[src/rtl/dense_layer_seq_mac.sv]
// Sequential fully-connected layer: buffers one activation vector, then computes
// bias + dot(row, inputs) per output with one multiply-accumulate per cycle.
module dense_layer_seq_mac #(
    parameter int W     = 9,
    parameter int NFRAC = 4,
    parameter int N_IN  = 32,
    parameter int N_OUT = 32,
    parameter int RELU  = 1,
    parameter int ACC_W = 2*W + $clog2(N_IN) + 1
) (
    input  logic                            clk,
    input  logic                            rst_n,
    input  logic                            in_valid,
    output logic                            in_ready,
    input  logic [W-1:0]                    in_data,
    output logic                            w_rd_en,
    output logic [$clog2(N_IN*N_OUT)-1:0]   w_addr,
    input  logic [W-1:0]                    w_data,
    output logic                            b_rd_en,
    output logic [$clog2(N_OUT)-1:0]        b_addr,
    input  logic [W-1:0]                    b_data,
    output logic                            out_valid,
    input  logic                            out_ready,
    output logic [W-1:0]                    out_data,
    output logic [$clog2(N_OUT)-1:0]        out_idx,
    output logic                            out_last,
    output logic                            busy
);

    localparam int AW = $clog2(N_IN*N_OUT);
    localparam int OW = $clog2(N_OUT);
    localparam int IW = (N_IN > 1) ? $clog2(N_IN) : 1;

    localparam logic signed [ACC_W-1:0] HALF = $signed({{(ACC_W-1){1'b0}}, 1'b1}) <<< (NFRAC-1);
    localparam logic signed [ACC_W-1:0] MAXV = ACC_W'((2**(W-1)) - 1);
    localparam logic signed [ACC_W-1:0] MINV = ACC_W'(-(2**(W-1)));

    typedef enum logic [2:0] {
        IDLE,
        LOAD,
        BIAS,
        MAC,
        DRAIN,
        EMIT
    } state_t;

    state_t                   state;
    state_t                   state_nx;
    logic [IW-1:0]            i_cnt;
    logic [OW-1:0]            o_cnt;
    logic [W-1:0]             in_buf [N_IN];
    logic signed [ACC_W-1:0]  acc;

    logic                     cnt_last;
    logic                     o_last;
    logic [IW-1:0]            op_idx;
    logic [W-1:0]             op_a;
    logic signed [2*W-1:0]    prod;
    logic signed [ACC_W-1:0]  prod_ext;
    logic signed [ACC_W-1:0]  acc_sum;
    logic signed [ACC_W-1:0]  bias_ext;
    logic signed [ACC_W-1:0]  rnd;
    logic [W-1:0]             sat;
    logic [W-1:0]             act;

    assign cnt_last = (i_cnt == IW'(N_IN-1));
    assign o_last   = (o_cnt == OW'(N_OUT-1));

    // in_ready is gated by rst_n so every output reads 0 while reset is held
    assign in_ready = rst_n && ((state == IDLE) || (state == LOAD));
    assign busy     = (state != IDLE);
    assign b_addr   = o_cnt;
    assign out_idx  = o_cnt;
    assign out_last = out_valid && o_last;
    assign w_addr   = AW'(o_cnt) * AW'(N_IN) + AW'(i_cnt);

    // Product operand lags the issued weight address by one cycle (memory latency)
    assign op_idx   = (state == DRAIN) ? IW'(N_IN-1) : (i_cnt - IW'(1));
    assign op_a     = in_buf[op_idx];
    assign prod     = $signed({{W{op_a[W-1]}}, op_a}) * $signed({{W{w_data[W-1]}}, w_data});
    assign prod_ext = {{(ACC_W-2*W){prod[2*W-1]}}, prod};
    assign acc_sum  = acc + prod_ext;
    assign bias_ext = $signed({{(ACC_W-W){b_data[W-1]}}, b_data}) <<< NFRAC;

    always_comb begin
        rnd = (acc_sum + HALF) >>> NFRAC;
        if (rnd > MAXV) begin
            sat = MAXV[W-1:0];
        end else if (rnd < MINV) begin
            sat = MINV[W-1:0];
        end else begin
            sat = rnd[W-1:0];
        end
        if ((RELU != 0) && sat[W-1]) begin
            act = '0;
        end else begin
            act = sat;
        end
    end

    always_ff @(posedge clk or negedge rst_n) begin
        if (!rst_n) begin
            state <= IDLE;
        end else begin
            state <= state_nx;
        end
    end

    always_comb begin
        state_nx  = state;
        w_rd_en   = 1'b0;
        b_rd_en   = 1'b0;
        out_valid = 1'b0;
        case (state)
            IDLE: begin
                if (in_valid) begin
                    state_nx = (N_IN == 1) ? BIAS : LOAD;
                end
            end
            LOAD: begin
                if (in_valid && cnt_last) begin
                    state_nx = BIAS;
                end
            end
            BIAS: begin
                b_rd_en  = 1'b1;
                state_nx = MAC;
            end
            MAC: begin
                w_rd_en = 1'b1;
                if (cnt_last) begin
                    state_nx = DRAIN;
                end
            end
            DRAIN: begin
                state_nx = EMIT;
            end
            EMIT: begin
                out_valid = 1'b1;
                if (out_ready) begin
                    state_nx = o_last ? IDLE : BIAS;
                end
            end
            default: begin
                state_nx = IDLE;
            end
        endcase
    end

    always_ff @(posedge clk or negedge rst_n) begin
        if (!rst_n) begin
            i_cnt    <= '0;
            o_cnt    <= '0;
            acc      <= '0;
            out_data <= '0;
            for (int k = 0; k < N_IN; k++) begin
                in_buf[k] <= '0;
            end
        end else begin
            case (state)
                IDLE: begin
                    if (in_valid) begin
                        in_buf[0] <= in_data;
                        i_cnt     <= (N_IN == 1) ? IW'(0) : IW'(1);
                        o_cnt     <= '0;
                    end
                end
                LOAD: begin
                    if (in_valid) begin
                        in_buf[i_cnt] <= in_data;
                        i_cnt         <= cnt_last ? '0 : (i_cnt + IW'(1));
                    end
                end
                BIAS: begin
                    i_cnt <= '0;
                end
                MAC: begin
                    acc <= (i_cnt == '0) ? bias_ext : acc_sum;
                    if (!cnt_last) begin
                        i_cnt <= i_cnt + IW'(1);
                    end
                end
                DRAIN: begin
                    acc      <= acc_sum;
                    out_data <= act;
                end
                EMIT: begin
                    if (out_ready) begin
                        o_cnt <= o_last ? '0 : (o_cnt + OW'(1));
                    end
                end
                default: begin
                    i_cnt <= '0;
                end
            endcase
        end
    end

endmodule

[config.mk]
export PLATFORM = asap7
export DESIGN_NAME = dense_layer_seq_mac
export DESIGN_NICKNAME = d
export VERILOG_FILES = /design/src/rtl/dense_layer_seq_mac.sv
export SDC_FILE = /design/constraint.sdc
export NUM_CORES = 1
export LEC_CHECK = 0
export BUFFER_PORTS_ARGS = -buffer_cell BUFx2_ASAP7_75t_R
export CAP_MARGIN = 15
export CORE_MARGIN = 0.75
export CORE_UTILIZATION = 60
export CORNER = BC
export CTS_BUF_LIST = BUFx8_ASAP7_75t_R
export DETAILED_ROUTE_END_ITERATION = 10
export PLACE_DENSITY = 0.87
export SETUP_SLACK_MARGIN = 10.0
export SLEW_MARGIN = 20
export SYNTH_ARGS = -nofsm -noshare
export SYNTH_HDL_FRONTEND = slang
export SYNTH_SLANG_ARGS = --single-unit
[constraint.sdc]
# times in ps, capacitances in fF
create_clock -name clk -period 1270 [get_ports clk]
set_clock_uncertainty 10 [all_clocks]
set_input_delay 127 -clock clk [delete_from_list [all_inputs] [get_ports clk]]
set_output_delay 127 -clock clk [all_outputs]
set_load 1 [all_outputs]
==> out/qor.csv, run 1 <==
metric,value,unit
total length of routed wires,7.74,mm
Worst Hold End,acc[3],
setup repair bufs after CTS,0,
setup tns final,0,ps
DRC violation count after routing,0,
Root Driver,BUFx8,
Initial DRC Count,873,
DR WL M3,3.90,mm
largest net degree at the start of global routing,124,
"most used cell, CP",FAx1,
Syn. warnings,1,
RR Endpoint,out_data[0],
drt first pass iters,4,
nets,2872,
Mapped Avg Cell Area,0.137,µm²
Cells after Synth,2509,
Netlist cell types,47,
CTS Buffer Depth,3,
highest routed layer,M6,
worst hold path class,reg -> reg,
fmax,907,MHz
Port Buffers,64,
hold buffers post-CTS,0,
Reg-to-Reg Start,i_cnt[0],
sequential fraction of the synthesis area,0.367,
Worst-Margin Slew,246,ps
die width,25.4,µm
antenna fix cells,0,
Initial Utilization,0.604,
reg2reg path depth,27,
share of layout cells above drive strength 1,0.274,
Final Instance Area,364,µm²
Seq cells post-synth,333,
area delta synth->final,6.01,%
"slowest stage cell, crit path",DFFASRHQNx1,
final hold vios,0,
WP data arrival,1142,ps
RSZ-0062 raised after global routing,false,
worst hold margin,29.6,ps
DR WL M4,1.33,mm
hold path startpoint,acc[3],
nature of the critical path startpoint,flip-flop,
clock transition at the registers of the reported paths,11,ps
Setup-failing EPs final,0,
core footprint,568,µm²
M2 WL,2.34,mm
synthesized area,344,µm²
row cnt,88,
Inserted Clock Buffers,40,
CP Class,reg -> reg,
"Req. time, crit path",1309,ps
Post-DRT Antenna Nets,0,
GRT Residual Overflow,0,
Critical Path Sink Type,flip-flop,
CP max stage delay,96,ps
Vias,25200,
status,"finished, final reports clean",
slew margin rel.,0.231,
final number of max-transition violations,0,
CTS tree,done,
via-per-instance ratio,8.48,
"FFs w/ async S/R, synth",1.00,
number of gates resized after CTS,0,
FF-to-FF setup slack,168,ps
average wire per standard cell,2.61,µm
Hold Path Stages,1,
Area after DPL,354,µm²
vias in the first global route,22400,
Placer Congestion,0.593,
MaxCap Viol Count,0,
first-pass GRT wire length,12.0,mm
IO Pins,66,
GR Util All Layers,0.144,
Final period util,0.868,
Die Ht,25.4,µm
worst skew pair latency,67,ps
H-tree level count,2,
HPWL after DPL,5.32,mm
CTS Sinks,333,
die area,647,µm²
"Primary FF master, synth",DFFASRHQNx1,
CP max FO,40,
min Tclk post-route,1102,ps
## routing by layer
layer,vias up,global-route usage
M1,8633,-
M2,13800,0.345
M3,2513,0.299
M4,197,0.0365
M5,4,0.0225
M6,0,0
M7,-,0
## layout by cell type, fill, tap and decap left out, types with 12 or more instances in the layout
cell type and n:
AND2x2 218, AO21x1 335, OA21x2 116, OAI21x1 29, TIEHIx1 333, BUFx8 49, AND4x1 21, NAND3x1 12
OR3x1 65, DFFASRHQNx1 333, NOR2x1 261, OR4x1 19, AOI21x1 17, FAx1 77, XOR2x2 32, MAJx2 25
AND3x1 80, AO221x1 85, OA22x2 17, OA211x2 99, OR2x2 32, XNOR2x2 65, INVx1 174, NAND2x1 133
BUFx2 63, AO32x1 13
## state kept, by name, indices dropped and copies added, names as in the netlist
signal / flops
b_addr: 5
out_data: 8
in_buf: 288
acc: 24
i_cnt: 5
state: 3
## cell families (layout without fill, tap and decap cells)
kind of cell               count (synthesis)  in the layout  synth area share
and+or+nand+nor                          863            863             0.227
AOI/OAI and AO/OA                        752            752             0.240
buffers and inverters                    357            306            0.0638
DFF                                      333            333             0.367
adders and majority gates                102            102            0.0553
xor gates and xnor gates                 100            100            0.0468
other                                      2            334          0.000255
## worst max-delay path by stage
stage	cells after the start	start	end	slack, ps
after floorplan	34	state[2]	out_data[0]	332
after global routing	28	i_cnt[0]	out_data[2]	140
after CTS	28	i_cnt[0]	out_data[0]	192
final	27	i_cnt[0]	out_data[0]	168
after detailed placement	28	i_cnt[0]	out_data[3]	196
after global placement	27	i_cnt[0]	out_data[1]	214
## area by class of cell
type                    instances  area [µm²]
clock buffers                  49        8.57
clock inverters                19        1.28
fillers                      2610         204
inverters                     163        7.16
multi-input cells            1817         195
flip-flops and latches        333         126
well taps                     176        5.13
tie cells                     334        14.6
repair buffers                 75        5.82
## metrics by stage
| stage | std cells | setup slack, ps | utilization |
|---|---|---|---|
| floorplan | 2841 | 332 | - |
| global placement | 2898 | 214 | 0.623 |
| detailed placement | 2898 | 196 | 0.623 |
| CTS | 2966 | 192 | 0.641 |
| global route | 2966 | 140 | 0.641 |
| finish | 2966 | 168 | 0.641 |
## critical path: cells and delay by family, from the launching register on
family	cells	cell delay, ps
AO/OA/AOI/OAI	5	130
adder cells (fa/ha/maj)	7	299
buffers and inverters	3	93
flip-flops	1	96
AND/OR/NAND/NOR	11	323
XOR/XNOR	1	96
## synthesized netlist by cell type, types with 19 or more instances
library cell,count,share of area
NOR2x1,261,0.066
MAJx2,25,0.0095
OR4x1,19,0.0056
AND2x2,218,0.056
OR3x1,65,0.017
OA21x2,116,0.034
FAx1,77,0.046
OR2x2,32,0.0081
AO21x1,336,0.086
AND4x1,21,0.0062
AND3x1,80,0.020
OA211x2,99,0.034
AO221x1,85,0.036
XNOR2x2,65,0.030
XOR2x2,32,0.015
NAND2x1,134,0.034
OAI21x1,29,0.0098
BUFx2,174,0.037
DFFASRHQNx1,333,0.37
INVx1,162,0.021
Power of run 1 is left out: the tool's default activity adds up to more than one toggle a clock period on the data nets, which glitch-free logic cannot reach.
==> run 2: changes to the inputs <==
--- a/config.mk
+++ b/config.mk
@@ -8,11 +8,11 @@
 export BUFFER_PORTS_ARGS = -buffer_cell BUFx2_ASAP7_75t_R
 export CAP_MARGIN = 15
 export CORE_MARGIN = 0.75
-export CORE_UTILIZATION = 60
+export CORE_UTILIZATION = 55
 export CORNER = BC
 export CTS_BUF_LIST = BUFx8_ASAP7_75t_R
 export DETAILED_ROUTE_END_ITERATION = 10
-export PLACE_DENSITY = 0.87
+export PLACE_DENSITY = 0.82
 export SETUP_SLACK_MARGIN = 10.0
 export SLEW_MARGIN = 20
 export SYNTH_ARGS = -nofsm -noshare
==> run 2 against run 1 <==
Net effect: clock-buffer cell count rose by 5; sequential share of layout area fell by 0.11 points; sequential cell count did not move; critical path type unchanged; critical endpoint unchanged; highest routed layer unchanged.
==> out/qor.csv, run 2 (synthesized netlist as in run 1, its figures left out) <==
metric,value,unit,change
status,"finished, final reports clean",,unchanged
biggest regs,"in_buf (288), acc (24), out_data (8)",,unchanged
Worst-Margin Slew,244,ps,was 246 ps
Die Ht,26.5,µm,was 25.4 µm
worst skew pair latency,69,ps,was 67 ps
DRC violation count after routing,0,,unchanged
GR Util All Layers,0.134,,was 0.144
H-tree level count,2,,unchanged
Layout fillers,3025,,was 2610
area of the multi-input gates,195,µm²,unchanged
first-pass GRT wire length,12.2,mm,was 12.0 mm
Worst Hold End,acc[3],,unchanged
average wire per standard cell,2.64,µm,was 2.61 µm
slew margin rel.,0.237,,was 0.231
Hold Path Stages,1,,unchanged
drt first pass iters,4,,unchanged
CP Class,reg -> reg,,unchanged
Biggest register,in_buf,,unchanged
Critical Path Sink Type,flip-flop,,unchanged
hold buffers post-CTS,0,,unchanged
core footprint,620,µm²,was 568 µm²
worst hold path class,reg -> reg,,unchanged
setup tns final,0,ps,unchanged
min Tclk post-route,1100,ps,was 1102 ps
CP max FO,52,,was 40
hold path startpoint,acc[3],,unchanged
Placer Congestion,0.595,,was 0.593
antenna fix cells,0,,unchanged
FF-to-FF setup slack,170,ps,was 168 ps
final hold vios,0,,unchanged
HPWL after DPL,5.39,mm,was 5.32 mm
setup repair bufs after CTS,0,,unchanged
"Req. time, crit path",1309,ps,about the same
Reg-to-Reg Start,state[2],,was i_cnt[0]
"commonest non-fill, non-tap cells in the layout","335 x AO21x1, 333 x DFFASRHQNx1, 333 x TIEHIx1",,unchanged
vias in the first global route,22600,,was 22.4k
CTS Buffer Depth,3,,unchanged
reg2reg path depth,29,,was 27
GRT Residual Overflow,0,,unchanged
Setup-failing EPs final,0,,unchanged
RR Endpoint,out_data[0],,unchanged
final number of max-transition violations,0,,unchanged
Root Driver,BUFx8,,unchanged
share of layout cells above drive strength 1,0.275,,was 0.274
total length of routed wires,7.87,mm,was 7.74 mm
"slowest stage cell, crit path",AND2x2,,was DFFASRHQNx1
"most used cell, CP",FAx1,,unchanged
CP max stage delay,74,ps,was 96 ps
number of gates resized after CTS,0,,unchanged
"commonest non-fill, non-tap cell in the layout",AO21x1,,unchanged
Port Buffers,64,,unchanged
Inserted Clock Buffers,40,,unchanged
nature of the critical path startpoint,flip-flop,,unchanged
via-per-instance ratio,8.42,,was 8.48
largest net degree at the start of global routing,109,,was 124
max reg flops,288,,unchanged
IO Pins,66,,unchanged
clock transition at the registers of the reported paths,13,ps,was 11 ps
fmax,909,MHz,was 907 MHz
row cnt,92,,was 88
CTS tree,done,,unchanged
Reg area,126,µm²,unchanged
Vias,25100,,was 25.2k
die width,26.5,µm,was 25.4 µm
area delta synth->final,6.34,%,was 6.01%
RSZ-0062 raised after global routing,false,,unchanged
Initial DRC Count,963,,was 873
nets,2872,,unchanged
MaxCap Viol Count,0,,unchanged
Post-DRT Antenna Nets,0,,unchanged
CTS Sinks,333,,unchanged
die area,702,µm²,was 647 µm²
WP data arrival,1139,ps,was 1142 ps
Final period util,0.866,,was 0.868
Initial Utilization,0.554,,was 0.604
[run 2: cell count changes in the layout (fill, tap and decap cells not counted), sizes merged]
cell / delta
INV: -3
BUF: +5
[run 2: critical path, delay by kind of cell, from the launching register on]
kind	cells	cell delay, ps
and+or+nand+nor	11	372
adders and majority gates	5	251
AOI/OAI and AO/OA	7	158
buffers and inverters	4	119
xor gates and xnor gates	2	72
DFF	1	38
[run 2: worst max path at each step]
stage,from,end,slack (ps),cells past startpoint
floorplan,state[2],out_data[0],332,34
global placement,state[2],out_data[1],225,29
finish,state[2],out_data[0],170,29
CTS,i_cnt[2],out_data[0],200,26
global route,i_cnt[2],out_data[0],153,26
detailed placement,i_cnt[2],out_data[0],205,26
[run 2: metrics by stage]
step	area, µm²	instances	util	hold slack [ps]	setup slack [ps]
after floorplan	358	2841	-	27.3	332
after global placement	355	2905	0.572	29.0	225
after detailed placement	355	2905	0.572	29.3	205
after CTS	365	2975	0.589	30.2	200
after global routing	365	2976	0.590	31.4	153
final	365	2976	0.590	30.3	170
[run 2: per-layer routing]
metal | up-vias | track usage | wire (µm)
M7 | - | 0 | 0
M5 | 8 | 0.0229 | 177
M3 | 2399 | 0.269 | 3860
M1 | 8634 | - | -
M4 | 200 | 0.0387 | 1360
M6 | 0 | 0 | 2
M2 | 13800 | 0.327 | 2480
[run 2: final cells by class]
type / instances / share of cell area
multi-input cells: 1817 / 0.535
flip-flops and latches: 333 / 0.346
tie cells: 334 / 0.0400
clock buffers: 54 / 0.0259
inverters: 163 / 0.0196
repair buffers: 75 / 0.0166
well taps: 184 / 0.0147
clock inverters: 16 / 0.00295
Power of run 2 is left out for the same reason.
==> run 3: changes to the inputs <==
--- a/config.mk
+++ b/config.mk
@@ -11,8 +11,9 @@
 export CORE_UTILIZATION = 55
 export CORNER = BC
 export CTS_BUF_LIST = BUFx8_ASAP7_75t_R
+export CTS_CLUSTER_DIAMETER = 8
 export DETAILED_ROUTE_END_ITERATION = 10
-export PLACE_DENSITY = 0.82
+export PLACE_DENSITY = 0.74
 export SETUP_SLACK_MARGIN = 10.0
 export SLEW_MARGIN = 20
 export SYNTH_ARGS = -nofsm -noshare
==> run 3 against run 2 <==
Net effect: critical path type unchanged; design area about the same; die area is the same; wire length is 1.6% higher; hold slack gained 0.18 ps; critical endpoint is now out_data[1].
==> out/qor.csv, run 3 (synthesized netlist as in run 1, its figures left out) <==
metric,value,unit,change
final number of max-transition violations,0,,unchanged
via-per-instance ratio,8.42,,about the same
Vias,25100,,about the same
Initial DRC Count,758,,was 963
CP Capture Point,out_data[1],,was out_data[0]
die width,26.5,µm,unchanged
cell family with most CP delay,simple AND/OR/NAND/NOR gates,,unchanged
setup tns final,0,ps,unchanged
share of layout cells above drive strength 1,0.276,,was 0.275
GR Util All Layers,0.135,,was 0.134
status,"finished, final reports clean",,unchanged
"commonest non-fill, non-tap cells in the layout","335 x AO21x1, 333 x DFFASRHQNx1, 333 x TIEHIx1",,unchanged
CP Class,reg -> reg,,unchanged
die area,702,µm²,unchanged
GRT Residual Overflow,0,,unchanged
final hold vios,0,,unchanged
"most used cell, CP",FAx1,,unchanged
reg2reg path depth,29,,unchanged
Worst-Margin Slew,216,ps,was 244 ps
CTS tree,done,,unchanged
setup repair bufs after CTS,0,,unchanged
average wire per standard cell,2.68,µm,was 2.64 µm
Inserted Clock Buffers,44,,was 40
Placer Congestion,0.596,,was 0.595
fin worst setup slack,180,ps,was 170 ps
number of gates resized after CTS,0,,unchanged
first-pass GRT wire length,12.2,mm,about the same
FF-to-FF setup slack,180,ps,was 170 ps
worst hold path class,reg -> reg,,unchanged
RR Endpoint,out_data[1],,was out_data[0]
Post-DRT Antenna Nets,0,,unchanged
Critical Path Sink Type,flip-flop,,unchanged
nets,2877,,was 2872
Root Driver,BUFx8,,unchanged
"worst slack, placed",203,ps,was 205 ps
DRC violation count after routing,0,,unchanged
CP bufs+invs,4,,unchanged
HPWL after DPL,5.43,mm,was 5.39 mm
CP max FO,52,,unchanged
"commonest non-fill, non-tap cell in the layout",AO21x1,,unchanged
"Req. time, crit path",1311,ps,was 1309 ps
hold buffers post-CTS,0,,unchanged
M2 WL,2.80,mm,was 2.48 mm
worst skew pair latency,69,ps,about the same
core footprint,620,µm²,unchanged
total length of routed wires,7.99,mm,was 7.87 mm
worst hold margin,30.5,ps,was 30.3 ps
max reg flops,288,,unchanged
RSZ-0062 raised after global routing,false,,unchanged
CP max stage delay,79,ps,was 74 ps
vias in the first global route,22000,,was 22.6k
Initial Utilization,0.554,,unchanged
min Tclk post-route,1090,ps,was 1100 ps
area delta synth->final,6.42,%,was 6.34%
Port Buffers,64,,unchanged
biggest regs,"in_buf (288), acc (24), out_data (8)",,unchanged
clock transition at the registers of the reported paths,12,ps,was 13 ps
WP data arrival,1131,ps,was 1139 ps
"slowest stage cell, crit path",AND2x2,,unchanged
DR WL M4,1.13,mm,was 1.36 mm
CTS Buffer Depth,3,,unchanged
Biggest register,in_buf,,unchanged
MaxCap Viol Count,0,,unchanged
Levels on crit path,29,,unchanged
IO Pins,66,,unchanged
CTS Sinks,333,,unchanged
Final period util,0.858,,was 0.866
Die Ht,26.5,µm,unchanged
CP startpoint,state[2],,unchanged
drt first pass iters,4,,unchanged
Reg-to-Reg Start,state[2],,unchanged
row cnt,92,,unchanged
Layout fillers,3220,,was 3025
antenna fix cells,0,,unchanged
H-tree level count,2,,unchanged
largest net degree at the start of global routing,97,,was 109
fmax,918,MHz,was 909 MHz
DR WL M3,3.90,mm,was 3.86 mm
Setup-failing EPs final,0,,unchanged
slew margin rel.,0.326,,was 0.237
nature of the critical path startpoint,flip-flop,,unchanged
==> run 3: cell count changes in the layout (fill, tap and decap cells not counted) <==
| cell | change |
|---|---|
| BUFx3 | +4 |
| BUFx6f | -2 |
| INVx5 | +2 |
| INVx1 | +1 |
| INVx2 | -1 |
| INVx4 | +4 |
| BUFx16f | -1 |
==> run 3: layout make-up <==
class                           count  area [µm²]  area share
Multi-Input combinational cell   1817         195       0.534
Clock buffer                       54        9.45      0.0258
Tap cell                          184        5.37      0.0147
Sequential cell                   333         126       0.345
Timing Repair Buffer               76        5.79      0.0158
Clock inverter                     22        1.62     0.00443
Inverter                          163        7.16      0.0196
Tie cell                          334        14.6      0.0400
==> run 3: stage by stage <==
| stage | instance area [µm²] | utilization | instances |
|---|---|---|---|
| 6_report | 366 | 0.590 | 2983 |
| 5_1_grt | 366 | 0.590 | 2983 |
| 4_1_cts | 366 | 0.590 | 2983 |
| 3_5_place_dp | 355 | 0.572 | 2907 |
| 3_3_place_gp | 355 | 0.572 | 2907 |
| 2_1_floorplan | 358 | - | 2841 |
==> run 3: worst min path at each step <==
stage           start  endpoint  slack, ps  depth (start not counted)
6_report       acc[3]    acc[3]         30                          1
5_1_grt        acc[3]    acc[3]         31                          1
4_1_cts        acc[3]    acc[3]         30                          1
3_5_place_dp   acc[3]    acc[3]         29                          1
3_3_place_gp   acc[3]    acc[3]         29                          1
2_1_floorplan  acc[3]    acc[3]         27                          1
==> run 3: per-layer routing <==
layer  vias up  track usage  share of wire
M4         177       0.0300           0.14
M2       14200        0.340           0.35
M5           0       0.0206          0.020
M6           0            0              0
M3        2124        0.272           0.49
M7           -            0              0
M1        8648            -              -
Power of run 3 is left out for the same reason.
